[src/rtl/srec_loader_if.sv]
// srec_loader_if: character stream in, byte write strobes out
interface srec_loader_if #(
  parameter int ADDR_W = 16
) ();
  logic [7:0]        rx_data;
  logic              rx_valid;
  logic              rx_ready;
  logic [ADDR_W-1:0] mem_addr;
  logic [7:0]        mem_data;
  logic              mem_we;
  modport master (output rx_data, rx_valid, input rx_ready, mem_addr, mem_data, mem_we);
  modport slave (input rx_data, rx_valid, output rx_ready, mem_addr, mem_data, mem_we);
endinterface

[src/rtl/srec_loader.sv]
// srec_loader: S19 record parser writing program memory; SREC_LOWERCASE_EN also accepts 's' and 'a'-'f'
module srec_loader #(
  parameter int ADDR_W = 16,
  parameter int LOAD_OFFSET = 0
) (
  input  logic        Clock,
  input  logic        Reset_n,
  srec_loader_if.slave bus,
  output logic [15:0] start_addr,
  output logic        done,
  output logic        error,
  output logic [1:0]  err_code
);
  typedef enum logic [2:0] {IDLE, TYPE, HEX_HI, HEX_LO, DONE, ERR} state_t;
  state_t            state;
  logic [1:0]        rtype;
  logic [3:0]        hi, nib;
  logic [7:0]        c, b, idx, count, sum, addr_hi;
  logic [15:0]       rec_addr;
  logic [ADDR_W-1:0] wptr;
  logic              dig, lc, is_hex, is_s, is_ws;
  logic [1:0]        ec;
  assign c = bus.rx_data;
  assign dig = c >= 8'h30 && c <= 8'h39;
`ifdef SREC_LOWERCASE_EN
  assign lc = c >= 8'h61 && c <= 8'h66;
  assign is_s = c == 8'h53 || c == 8'h73;
`else
  assign lc = 1'b0;
  assign is_s = c == 8'h53;
`endif
  assign is_hex = dig || lc || (c >= 8'h41 && c <= 8'h46);
  // letters 'A'/'a' have low nibble 1, so adding 9 yields 10..15
  assign nib = dig ? c[3:0] : c[3:0] + 4'd9;
  assign b = {hi, nib};
  assign is_ws = c == 8'h0A || c == 8'h0D || c == 8'h20;
  // error cause raised by the character currently offered; 0 means it is legal
  always_comb begin
    ec = state == IDLE ? (is_s || is_ws ? 2'd0 : 2'd1)
       : state == TYPE ? (c == 8'h30 || c == 8'h31 || c == 8'h39 ? 2'd0 : 2'd3)
       : state == HEX_HI ? (is_hex ? 2'd0 : 2'd1)
       : state == HEX_LO ? (!is_hex ? 2'd1
                          : idx == 8'd0 && (b < 8'd3 || (rtype == 2'd2 && b != 8'd3)) ? 2'd3
                          : idx != 8'd0 && idx == count && b != ~sum ? 2'd2 : 2'd0)
       : 2'd0;
  end
  // record FSM; data bytes of S1 records are written as soon as they complete
  always_ff @(posedge Clock or negedge Reset_n) begin
    if (!Reset_n) begin
      state        <= IDLE;
      rtype        <= 2'd0;
      hi           <= 4'd0;
      idx          <= 8'd0;
      count        <= 8'd0;
      sum          <= 8'd0;
      addr_hi      <= 8'd0;
      rec_addr     <= 16'd0;
      wptr         <= '0;
      bus.rx_ready <= 1'b1;
      bus.mem_we   <= 1'b0;
      bus.mem_addr <= '0;
      bus.mem_data <= 8'd0;
      start_addr   <= 16'd0;
      done         <= 1'b0;
      error        <= 1'b0;
      err_code     <= 2'd0;
    end else begin
      bus.mem_we <= 1'b0;
      if (bus.rx_valid && bus.rx_ready) begin
        if (ec != 2'd0) begin
          state        <= ERR;
          error        <= 1'b1;
          err_code     <= ec;
          bus.rx_ready <= 1'b0;
        end else begin
          case (state)
            IDLE: if (is_s) state <= TYPE;
            TYPE: begin
              rtype <= c == 8'h39 ? 2'd2 : {1'b0, c[0]};
              idx   <= 8'd0;
              sum   <= 8'd0;
              state <= HEX_HI;
            end
            HEX_HI: begin
              hi    <= nib;
              state <= HEX_LO;
            end
            HEX_LO: begin
              state <= HEX_HI;
              idx   <= idx + 8'd1;
              sum   <= sum + b;
              if (idx == 8'd0) count <= b;
              else if (idx == count) begin
                state <= rtype == 2'd2 ? DONE : IDLE;
                if (rtype == 2'd2) begin
                  start_addr   <= rec_addr;
                  done         <= 1'b1;
                  bus.rx_ready <= 1'b0;
                end
              end else if (idx == 8'd1) addr_hi <= b;
              else if (idx == 8'd2) begin
                rec_addr <= {addr_hi, b};
                wptr     <= ADDR_W'({addr_hi, b}) + ADDR_W'(LOAD_OFFSET);
              end else if (rtype == 2'd1) begin
                bus.mem_we   <= 1'b1;
                bus.mem_addr <= wptr;
                bus.mem_data <= b;
                wptr         <= wptr + 1'b1;
              end
            end
            default: ;
          endcase
        end
      end
    end
  end
endmodule
[src/flat_wrapper.sv]
// flat-port wrapper written by rule: the top's interface ports become plain ports
module srec_loader_flat 
#(
  parameter int ADDR_W = 16,
  parameter int LOAD_OFFSET = 0
)
  (Clock, Reset_n, start_addr, done, error, err_code, bus_rx_data, bus_rx_valid, bus_rx_ready, bus_mem_addr, bus_mem_data, bus_mem_we);
  srec_loader_if #(.ADDR_W(ADDR_W)) bus_i ();
  input  logic Clock;
  input  logic Reset_n;
  output logic [15:0] start_addr;
  output logic done;
  output logic error;
  output logic [1:0] err_code;
  input wire logic [$bits(bus_i.rx_data)-1:0] bus_rx_data;
  input wire logic [$bits(bus_i.rx_valid)-1:0] bus_rx_valid;
  output wire logic [$bits(bus_i.rx_ready)-1:0] bus_rx_ready;
  output wire logic [$bits(bus_i.mem_addr)-1:0] bus_mem_addr;
  output wire logic [$bits(bus_i.mem_data)-1:0] bus_mem_data;
  output wire logic [$bits(bus_i.mem_we)-1:0] bus_mem_we;
  assign bus_i.rx_data = bus_rx_data;
  assign bus_i.rx_valid = bus_rx_valid;
  assign bus_rx_ready = bus_i.rx_ready;
  assign bus_mem_addr = bus_i.mem_addr;
  assign bus_mem_data = bus_i.mem_data;
  assign bus_mem_we = bus_i.mem_we;
  srec_loader #(.ADDR_W(ADDR_W), .LOAD_OFFSET(LOAD_OFFSET)) u_core (.Clock(Clock), .Reset_n(Reset_n), .bus(bus_i), .start_addr(start_addr), .done(done), .error(error), .err_code(err_code));
endmodule
[config.mk]
export PLATFORM = ihp-sg13g2
export DESIGN_NAME = srec_loader_flat
export DESIGN_NICKNAME = d
export VERILOG_FILES = /design/src/rtl/srec_loader_if.sv /design/src/rtl/srec_loader.sv /design/src/flat_wrapper.sv
export SDC_FILE = /design/constraint.sdc
export NUM_CORES = 1
export LEC_CHECK = 0
export BUFFER_PORTS_ARGS = -buffer_cell sg13g2_buf_4
export CAP_MARGIN = 20
export CORE_MARGIN = 22
export CORE_UTILIZATION = 50
export CTS_CLUSTER_DIAMETER = 80
export DETAILED_ROUTE_END_ITERATION = 8
export PLACE_DENSITY = 0.7
export SYNTH_ARGS = -nofsm -noshare
export SYNTH_HDL_FRONTEND = slang
export SYNTH_SLANG_ARGS = --single-unit
export TNS_END_PERCENT = 50
[constraint.sdc]
create_clock -name Clock -period 6.5 [get_ports Clock]
set_input_delay 0.975 -clock Clock [delete_from_list [all_inputs] [get_ports Clock]]
set_output_delay 0.975 -clock Clock [all_outputs]
set_load 0.005 [all_outputs]
==> reports/results.txt, run 1 <==
Outcome: finished with violations
Violated checks: max-fanout violations
Core area: 22,300 um^2
Worst path bufs/invs: 5
Max-Cap Viols: 0
Period Utilization, post-route: 50.4%
Final Hold Vio Count: 0
Max incr delay on CP: 0.41 ns
Sum of negative setup slack: 0 ns
I/O Pins: 57
Worst Hold Class: register to register
Max-fanout violation count: 1
CP Cell Sequence: buf_4, buf_1, and2_1, nand3b_1, a21oi_1, o21ai_1, mux2_1, a221oi_1, nand3_1, buf_1, nor3_2, buf_1, buf_1, mux2_1
Syn_nets: 649
Post-Synthesis Cells: 638
Largest net degree at the start of global routing: 17
1st-iter DRT viols: 279
Number of global-route vias before repair: 5,019
Post-synth top area share: 50.9%
Most frequent cells in the layout: dfrbpq_1 (119), mux2_1 (80), o21ai_1 (57)
Worst setup SP type: input pin
Clock sink total: 119
Area contributors post-synth: dfrbpq_1 (51%), mux2_1 (13%), o21ai_1 (4.5%)
Max-slew violation count: 0
RSZ-0062 raised after global routing: false
Initial DRT Pass Iterations: 4
Hold Slack: 0.281 ns
Layout cell share with drive strength beyond 1: 14.8%
Setup Viol. Count Final: 0
Critical path's top delay family: buffers and inverters
Register share of total power: 47.6%
CTS Buf Count: 49
Fin cells: 756
Hold_buf cts: 0
FF-to-FF End: u_core.rec_addr[9]$_DFFE_PN0P_
WP data arrival: 3.53 ns
Internal: 0.00182 W
Initial cell density of the core: 51.4%
Final nets: 760
Worst setup startpoint: bus_rx_data[2]
Routed wire length: 20,800 um
Detailed placement HPWL: 15,600 um
Diodes inserted: 0
Gr usage total: 7.38%
Max clock buf depth: 3
Crit. path cell count: 14
Synth Cell Area: 11,500 um^2
Total Power: 0.00222 W
WHS Path Cells: 1
Layout area overhead: 19.3%
R2R cell count: 11
NetSw: 0.000393 W
CTS tree: done
Combinational Power Share: 6.5%
Drt drc: 0
Seq/Total Area, Yosys: 50.9%
Netlist cell types: 35
Synth area leader: dfrbpq_1
Clk Latency, worst-skew pair: 0.38 ns
Mapped Avg Cell Area: 17.9 um^2
Setup Skew: 0.0260 ns
H-tree levels: 5
Slew @ Worst Pin: 0.630 ns
Placed Cells: 698
Synthesis-stage register bit count: 119
Crit-path max FO: 8
RR Startpoint: u_core.hi[2]$_DFFE_PN0P_
Row count: 39
YS warnings: 1
Placed instance area: 12,100 um^2
CTS Root Cell: buf_8
Cell leakage power: 647 nW
Worst-path clk slew: 0.02 ns
GPL Wtd Cong: 0.505
Commonest non-fill, non-tap cell in the layout: dfrbpq_1
Die Width: 195 um
First-pass GRT wire length: 32,900 um
CP Class: input pin to register
Most frequent CP cell: buf_1
WL/cell: 27.5 um
Crit path required time: 6.75 ns
Mean number of vias per cell: 6.57
Grt total ovfl: 0
Design Area, Final: 13,700 um^2
Maximum vdd drop: 0.00167 V
Vias: 4,969
Power Density: 162 nW/um^2
CTS resizes: 0
Critical path endpoint: u_core.rec_addr[9]$_DFFE_PN0P_
Die height: 195 um
CP max-delay cell: a221oi_1
Num tapcells: 0
Tmin final: 3.28 ns
# Post-CTS Setup Buffers: 0
Slew margin rel.: 74.9%
Net Sw Frac: 17.7%
Area of the die: 38,200 um^2
Clk pwr share: 45.9%
Max frequency: 0.305 GHz
Crit end category: register
Post-route ant nets: 0
Reg2reg setup slack: 3.81 ns
PortBufs: 56
Initial antenna violation count: 0
-- cell type report --
cell class	count	area, um^2
timing repair buffer	105	1170
sequential	119	5830
fill	1092	8630
clock buffer	49	1500
clock inverter	9	49.0
multi-input combinational	453	5000
inverter	21	114
-- synth_stat cells, drive strengths merged --
master / number
a21o: 24
buf: 45
nor3: 25
a221oi: 5
nor2b: 8
nand2: 45
or2: 18
or3: 3
nand4: 10
o21ai: 57
xnor2: 13
inv: 21
nand2b: 16
nand3: 26
and2: 17
dfrbpq: 119
xor2: 1
nand3b: 3
mux2: 80
nor4: 5
and4: 3
or4: 2
a21oi: 36
nor2: 45
and3: 2
a22oi: 9
-- sequential cells by signal (all words and copies together) (netlist names), 2 cells and up --
register and cells:
u_core.wptr 16, u_core.sum 8, u_core.rtype 2, u_core.bus.mem_addr 16, u_core.hi 4, u_core.rec_addr 16
u_core.bus.mem_data 8, u_core.idx 8, u_core.err_code 2, u_core.count 8, u_core.start_addr 16, u_core.addr_hi 8
u_core.state 3
-- per-layer routing --
| layer | global-route usage [%] | up-vias | part of all wire [%] | routed length (um) |
|---|---|---|---|---|
| Metal1 | - | 2558 | - | - |
| Metal3 | 11.7 | 129 | 45 | 9400 |
| Metal4 | 0.162 | 2 | 3.3 | 689 |
| Metal5 | 0 | - | 0.024 | 5 |
| Metal2 | 18.4 | 2280 | 52 | 10700 |
-- cell families after synthesis --
family / Yosys count / synth area share, %
mux: 80 / 12.7
buf+inv: 66 / 5.47
simple gates: 228 / 17.6
compound gates: 131 / 11.5
xor+xnor: 14 / 1.77
flops: 119 / 50.9
-- power by group through the flow --
stage | clock (W) | sequential (W) | combinational [W]
floorplan | 0 | 0.00105 | 0.000109
global route | 0.00107 | 0.00106 | 0.000159
global placement | 0 | 0.00106 | 0.000139
detailed placement | 0 | 0.00106 | 0.000143
CTS | 0.00103 | 0.00106 | 0.000144
finish | 0.00102 | 0.00106 | 0.000143
-- per-stage QoR --
stage,setup slack (ns),util [%]
finish,3.22,61.3
global route,2.97,61.3
CTS,3.27,61.3
detailed placement,2.90,54.3
global placement,3.00,54.3
floorplan,3.78,-
-- worst min-delay path by stage --
stage	endpoint	start	slack, ns
3_3_place_gp	u_core.error$_DFFE_PN0P_	u_core.error$_DFFE_PN0P_	0.28
5_1_grt	u_core.bus.mem_addr[4]$_DFFE_PN0P_	u_core.wptr[4]$_DFFE_PN0P_	0.25
2_1_floorplan	u_core.done$_DFFE_PN0P_	u_core.done$_DFFE_PN0P_	0.27
4_1_cts	u_core.done$_DFFE_PN0P_	u_core.done$_DFFE_PN0P_	0.29
3_5_place_dp	u_core.err_code[1]$_DFFE_PN0P_	u_core.err_code[1]$_DFFE_PN0P_	0.28
6_report	u_core.done$_DFFE_PN0P_	u_core.done$_DFFE_PN0P_	0.28
(Power assumes the default switching activity.)
==> run 2, diff against run 1 <==
clock period = 3.4 ns   (was 6.5 ns; I/O delays follow)
==> run 2 against run 1 <==
Effect of this change:
- the run still ends with max-fanout violations unresolved
- largest cell class unchanged
- design area grew 0.21%
- via count up 2.3%
- non-clock buffer count up 4
- sequential power grew 91%
- worst setup slack worse by 2.4 ns
- power grew 92%
- combinational power is 98% higher
==> reports/results.txt, run 2 (synthesis gave the netlist of run 1 again) <==
Outcome: finished with violations
Violated checks: max-fanout violations
Final Hold Vio Count: 0 (unchanged)
# Post-CTS Setup Buffers: 0 (unchanged)
Routed wire length: 21,900 um (+5.3%)
CTS Root Cell: buf_8
Initial DRT Pass Iterations: 4 (unchanged)
Sum of negative setup slack: 0 ns (unchanged)
Diodes inserted: 0 (unchanged)
CP Class: input pin to register
Drt drc: 0 (unchanged)
Top Layer Used: Metal4
Most frequent CP cell: buf_1
Final core area utilization: 61.4% (+0.13 points)
Worst path bufs/invs: 4 (-1)
Max-Cap Viols: 0 (unchanged)
Row count: 39 (unchanged)
Crit-path max FO: 8 (unchanged)
Maximum vdd drop: 0.00428 V (+160%)
WP data arrival: 2.79 ns (-0.74 ns)
Max-fanout violation count: 1 (unchanged)
Number of global-route vias before repair: 5,175 (+3.1%)
GPL Wtd Cong: 0.519 (+2.6%)
Fill count: 1,103 (+1.0%)
Worst Hold Class: register to register
Setup Viol. Count Final: 0 (unchanged)
Max clock buf depth: 3 (unchanged)
First-pass GRT wire length: 34,400 um (+4.5%)
Mean number of vias per cell: 6.69 (+1.7%)
Tmin final: 2.55 ns
Layout cell share with drive strength beyond 1: 14.7% (-0.078 points)
Period Utilization, post-route: 75.0%
Worst-path clk slew: 0.02 ns (about the same)
Worst setup SP type: input pin
Placed Cells: 702 (+0.57%)
Initial cell density of the core: 51.4% (unchanged)
Most frequent cells in the layout: dfrbpq_1 (119), mux2_1 (80), o21ai_1 (57)
H-tree levels: 5 (unchanged)
Crit end category: register
Vias: 5,082 (+2.3%)
Area of the die: 38,200 um^2 (unchanged)
CP max-delay cell: nand2_1
Clock sink total: 119 (unchanged)
Placed instance area: 12,100 um^2 (+0.24%)
Fin cells: 760 (+0.53%)
Gr usage total: 7.70% (+0.32 points)
Die Width: 195 um (unchanged)
Cell leakage power: 643 nW (-0.60%)
Hold_buf cts: 0 (unchanged)
Setup Skew: 0.0102 ns (-0.0158 ns)
Pre-CTS setup slack: 0.523 ns (-2.37 ns)
Slew margin rel.: 81.9% (+7.0 points)
Metal2 wire length: 11,500 um (+7.0%)
Grt total ovfl: 0 (unchanged)
R2R cell count: 10 (-1)
Largest net degree at the start of global routing: 17 (unchanged)
Crit. path cell count: 12 (-2)
Max-slew violation count: 0 (unchanged)
RSZ-0062 raised after global routing: false
Power Density: 310 nW/um^2 (+91%)
CTS tree: done
Design Area, Final: 13,700 um^2 (+0.21%)
Final nets: 764 (+0.53%)
Max incr delay on CP: 0.36 ns (-0.05 ns)
Post-route ant nets: 0 (unchanged)
Critical path's top delay family: simple AND/OR/NAND/NOR gates
CTS resizes: 0 (unchanged)
CTS Buf Count: 49 (unchanged)
Final Worst Setup Slack: 0.850 ns (-2.37 ns)
Layout area overhead: 19.6%
PortBufs: 56 (unchanged)
Metal3 WL: 9780 um (+4.0%)
Max frequency: 0.392 GHz
Num tapcells: 0 (unchanged)
Core area: 22,300 um^2 (unchanged)
1st-iter DRT viols: 324 (+16%)
Crit path required time: 3.64 ns (-3.11 ns)
CP Cell Sequence: buf_4, buf_1, buf_1, a21o_1, o21ai_1, or3_1, and4_1, a21o_2, and4_1, nand2_1, buf_1, mux2_1
Clk Latency, worst-skew pair: 0.37 ns (about the same)
Metal4 Wirelength: 665 um (-3.5%)
Commonest non-fill, non-tap cell in the layout: dfrbpq_1
WHS Path Cells: 1 (unchanged)
Initial antenna violation count: 0 (unchanged)
I/O Pins: 57 (unchanged)
Slew @ Worst Pin: 0.453 ns (-0.176 ns)
Detailed placement HPWL: 16,100 um (+3.3%)
Die height: 195 um (unchanged)
WL/cell: 28.8 um (+4.7%)
==> run 2: cell types whose count changed in the layout (fill, tap and decap cells not counted) <==
cell,previous run,this run
buf_1,49,53
==> run 2: power breakdown <==
group          switching (W)  internal [W]
Combinational       0.000163      0.000119
Clock               0.000546       0.00140
Sequential         0.0000515       0.00197
Total               0.000761       0.00349
==> run 2: layer usage <==
| metal | track usage [%] | up-vias |
|---|---|---|
| Metal3 | 12.1 | 141 |
| Metal4 | 0.185 | 0 |
| Metal1 | - | 2563 |
| Metal2 | 19.3 | 2378 |
| Metal5 | 0 | - |
==> run 2: stage by stage <==
step	power, W	hold WS [ns]
global placement	0.00230	0.278
CTS	0.00425	0.285
floorplan	0.00221	0.271
finish	0.00425	0.282
global route	0.00437	0.297
detailed placement	0.00231	0.283
==> run 2: path summary, 6_finish.rpt <==
kind / startpoint / to / slack (ns)
max: bus_rx_data[3] / u_core.bus.mem_addr[0]$_DFFE_PN0P_ / 0.85
max reg2reg: u_core.idx[0]$_DFFE_PN0P_ / u_core.bus.mem_addr[0]$_DFFE_PN0P_ / 1.01
min reg2reg: u_core.error$_DFFE_PN0P_ / u_core.error$_DFFE_PN0P_ / 0.28
min: u_core.error$_DFFE_PN0P_ / u_core.error$_DFFE_PN0P_ / 0.28
max in group asynchronous: Reset_n / u_core.idx[2]$_DFFE_PN0P_ / 2.26
min in group asynchronous: Reset_n / u_core.sum[0]$_DFFE_PN0P_ / 0.37
==> run 2: layout make-up <==
cell class	count	area [um^2]	area share (%)
timing repair buffer	109	1200	8.75
sequential	119	5830	42.6
inverter	21	114	0.835
multi-input combinational	453	5000	36.5
clock buffer	49	1500	11.0
clock inverter	9	49.0	0.358
==> run 3, diff against run 2 <==
PLACE_DENSITY = 0.73   (was 0.7)
clock period = 2.3 ns   (was 3.4 ns; I/O delays follow)
==> run 3 against run 2 <==
Effect of this change:
- the flow still finishes with violations (max-fanout violations)
- first-iteration DRC count rose by 8.0%
- global-route usage is 0.063 points lower
- clock power rose by 48%
- largest power group unchanged
- clock skew decreased by 0.0038 ns
- worst hold slack worse by 0.11 ns
- via count up 0.89%
- sequential power rose by 48%
- design area rose by 1.3%
- critical path type is now register to register
==> reports/results.txt, run 3 (synthesis gave the netlist of run 1 again) <==
Drt drc: 0 (unchanged)
Metal2 wire length: 11,300 um (-1.8%)
Crit end category: register
1st-iter DRT viols: 350 (+8.0%)
CTS Root Cell: buf_8
Worst setup SP type: register
CP Class: register to register
Worst setup startpoint: u_core.hi[2]$_DFFE_PN0P_
H-tree levels: 5 (unchanged)
Mean number of vias per cell: 6.61 (-1.2%)
Row count: 39 (unchanged)
Period Utilization, post-route: 91.3%
Clock sink total: 119 (unchanged)
Slew margin rel.: 83.8% (+1.8 points)
Num tapcells: 0 (unchanged)
WP data arrival: 2.34 ns (-0.45 ns)
# Post-CTS Setup Buffers: 0 (unchanged)
Commonest non-fill, non-tap cell in the layout: dfrbpq_1
Diodes inserted: 0 (unchanged)
Detailed placement HPWL: 15,800 um (-2.1%)
Power Density: 454 nW/um^2 (+46%)
Die Width: 195 um (unchanged)
Initial antenna violation count: 0 (unchanged)
Sum of negative setup slack: 0 ns (unchanged)
Maximum vdd drop: 0.00734 V (+72%)
Core area: 22,300 um^2 (unchanged)
Clk Latency, worst-skew pair: 0.37 ns (about the same)
Initial DRT Pass Iterations: 4 (unchanged)
Crit-path max FO: 8 (unchanged)
Final nets: 780 (+2.1%)
Final core area utilization: 62.2% (+0.79 points)
Max-Cap Viols: 0 (unchanged)
First-pass GRT wire length: 33,900 um (-1.4%)
Max clock buf depth: 3 (unchanged)
Final Hold Vio Count: 0 (unchanged)
CTS Buf Count: 49 (unchanged)
Vias: 5,127 (+0.89%)
WL/cell: 27.7 um (-4.0%)
Cell leakage power: 638 nW (-0.78%)
Number of global-route vias before repair: 5,149 (-0.50%)
Metal4 Wirelength: 814 um (+22%)
Critical path endpoint: u_core.addr_hi[1]$_DFFE_PN0P_
Max-slew violation count: 0 (unchanged)
R2R cell count: 10 (unchanged)
Most frequent cells in the layout: dfrbpq_1 (119), mux2_1 (80), o21ai_1 (57), buf_4 (57), buf_1 (55)
Setup Viol. Count Final: 0 (unchanged)
Violated checks: max-fanout violations
PortBufs: 56 (unchanged)
Grt total ovfl: 0 (unchanged)
CTS resizes: 0 (unchanged)
Routed wire length: 21,500 um (-1.9%)
RSZ-0062 raised after global routing: false
CTS tree: done
Tmin final: 2.10 ns
Reg2reg setup slack: 0.20 ns (-0.81 ns)
Die height: 195 um (unchanged)
Max-fanout violation count: 1 (unchanged)
Hold_buf cts: 0 (unchanged)
Worst-path clk slew: 0.02 ns (about the same)
Slew @ Worst Pin: 0.407 ns (-0.0462 ns)
Worst Hold Class: input pin to register
Initial cell density of the core: 51.4% (unchanged)
FF-to-FF End: u_core.addr_hi[1]$_DFFE_PN0P_
RR Startpoint: u_core.hi[2]$_DFFE_PN0P_
Crit path required time: 2.54 ns (-1.10 ns)
Setup Skew: 0.00634 ns (-0.00384 ns)
Outcome: finished with violations
Largest net degree at the start of global routing: 17 (unchanged)
Max frequency: 0.476 GHz
Post-route ant nets: 0 (unchanged)
Layout cell share with drive strength beyond 1: 16.2% (+1.5 points)
I/O Pins: 57 (unchanged)
GPL Wtd Cong: 0.517 (-0.35%)
Layout area overhead: 21.1%
Gr usage total: 7.64% (-0.063 points)
Top Layer Used: Metal4
Area of the die: 38,200 um^2 (unchanged)
Metal3 WL: 9410 um (-3.8%)
run 3: changes by cell type in the layout (fill, tap and decap cells not counted), sizes merged:
cell  before  now
buf      158  174
run 3: routing by layer:
layer / track usage (%) / vias to the layer above
Metal1: - / 2606
Metal2: 19.4 / 2360
Metal3: 11.9 / 161
Metal4: 0.0695 / 0
Metal5: 0 / -
run 3: worst max-delay path, stage by stage (launching register included):
cell and delay, ns:
dfrbpq_1 0.28, nor2_1 0.12, inv_1 0.07, nand4_1 0.14, or4_1 0.25, a221oi_1 0.13, a21o_2 0.20, nand3_1 0.20
nor3_1 0.14, buf_1 0.23, mux2_1 0.22
run 3: worst min path at each step:
| stage | from | cells past startpoint | slack (ns) | end |
|---|---|---|---|---|
| after CTS | bus_rx_valid | 2 | 0.16 | u_core.bus.rx_ready$_DFFE_PN1P_ |
| after detailed placement | u_core.err_code[1]$_DFFE_PN0P_ | 2 | 0.28 | u_core.err_code[1]$_DFFE_PN0P_ |
| after global routing | bus_rx_valid | 2 | 0.14 | u_core.bus.rx_ready$_DFFE_PN1P_ |
| final | bus_rx_valid | 2 | 0.17 | u_core.bus.rx_ready$_DFFE_PN1P_ |
| after floorplan | u_core.done$_DFFE_PN0P_ | 1 | 0.27 | u_core.done$_DFFE_PN0P_ |
| after global placement | u_core.done$_DFFE_PN0P_ | 1 | 0.28 | u_core.done$_DFFE_PN0P_ |
run 3: power by group:
| group | internal (W) | switching (W) | total, W |
|---|---|---|---|
| clock | 0.00207 | 0.000823 | 0.00289 |
| sequential | 0.00291 | 0.0000763 | 0.00299 |
| combinational | 0.000181 | 0.000237 | 0.000418 |
| total | 0.00516 | 0.00114 | 0.00630 |
run 3: layout make-up:
cell class / count / area [um^2]
sequential: 119 / 5830
clock inverter: 9 / 49.0
multi-input combinational: 453 / 5000
clock buffer: 49 / 1500
timing repair buffer: 125 / 1370
inverter: 21 / 114
fill: 1082 / 8420
run 3: through the flow:
| step | cells | setup WS, ns | area (um^2) | hold WS [ns] | power [W] |
|---|---|---|---|---|---|
| global route | 776 | 0.0178 | 13900 | 0.142 | 0.00648 |
| global placement | 718 | -0.0150 | 12300 | 0.275 | 0.00340 |
| floorplan | 638 | 0.213 | 11500 | 0.271 | 0.00327 |
| CTS | 776 | 0.218 | 13900 | 0.159 | 0.00631 |
| detailed placement | 718 | -0.0305 | 12300 | 0.282 | 0.00341 |
| finish | 776 | 0.200 | 13900 | 0.171 | 0.00630 |
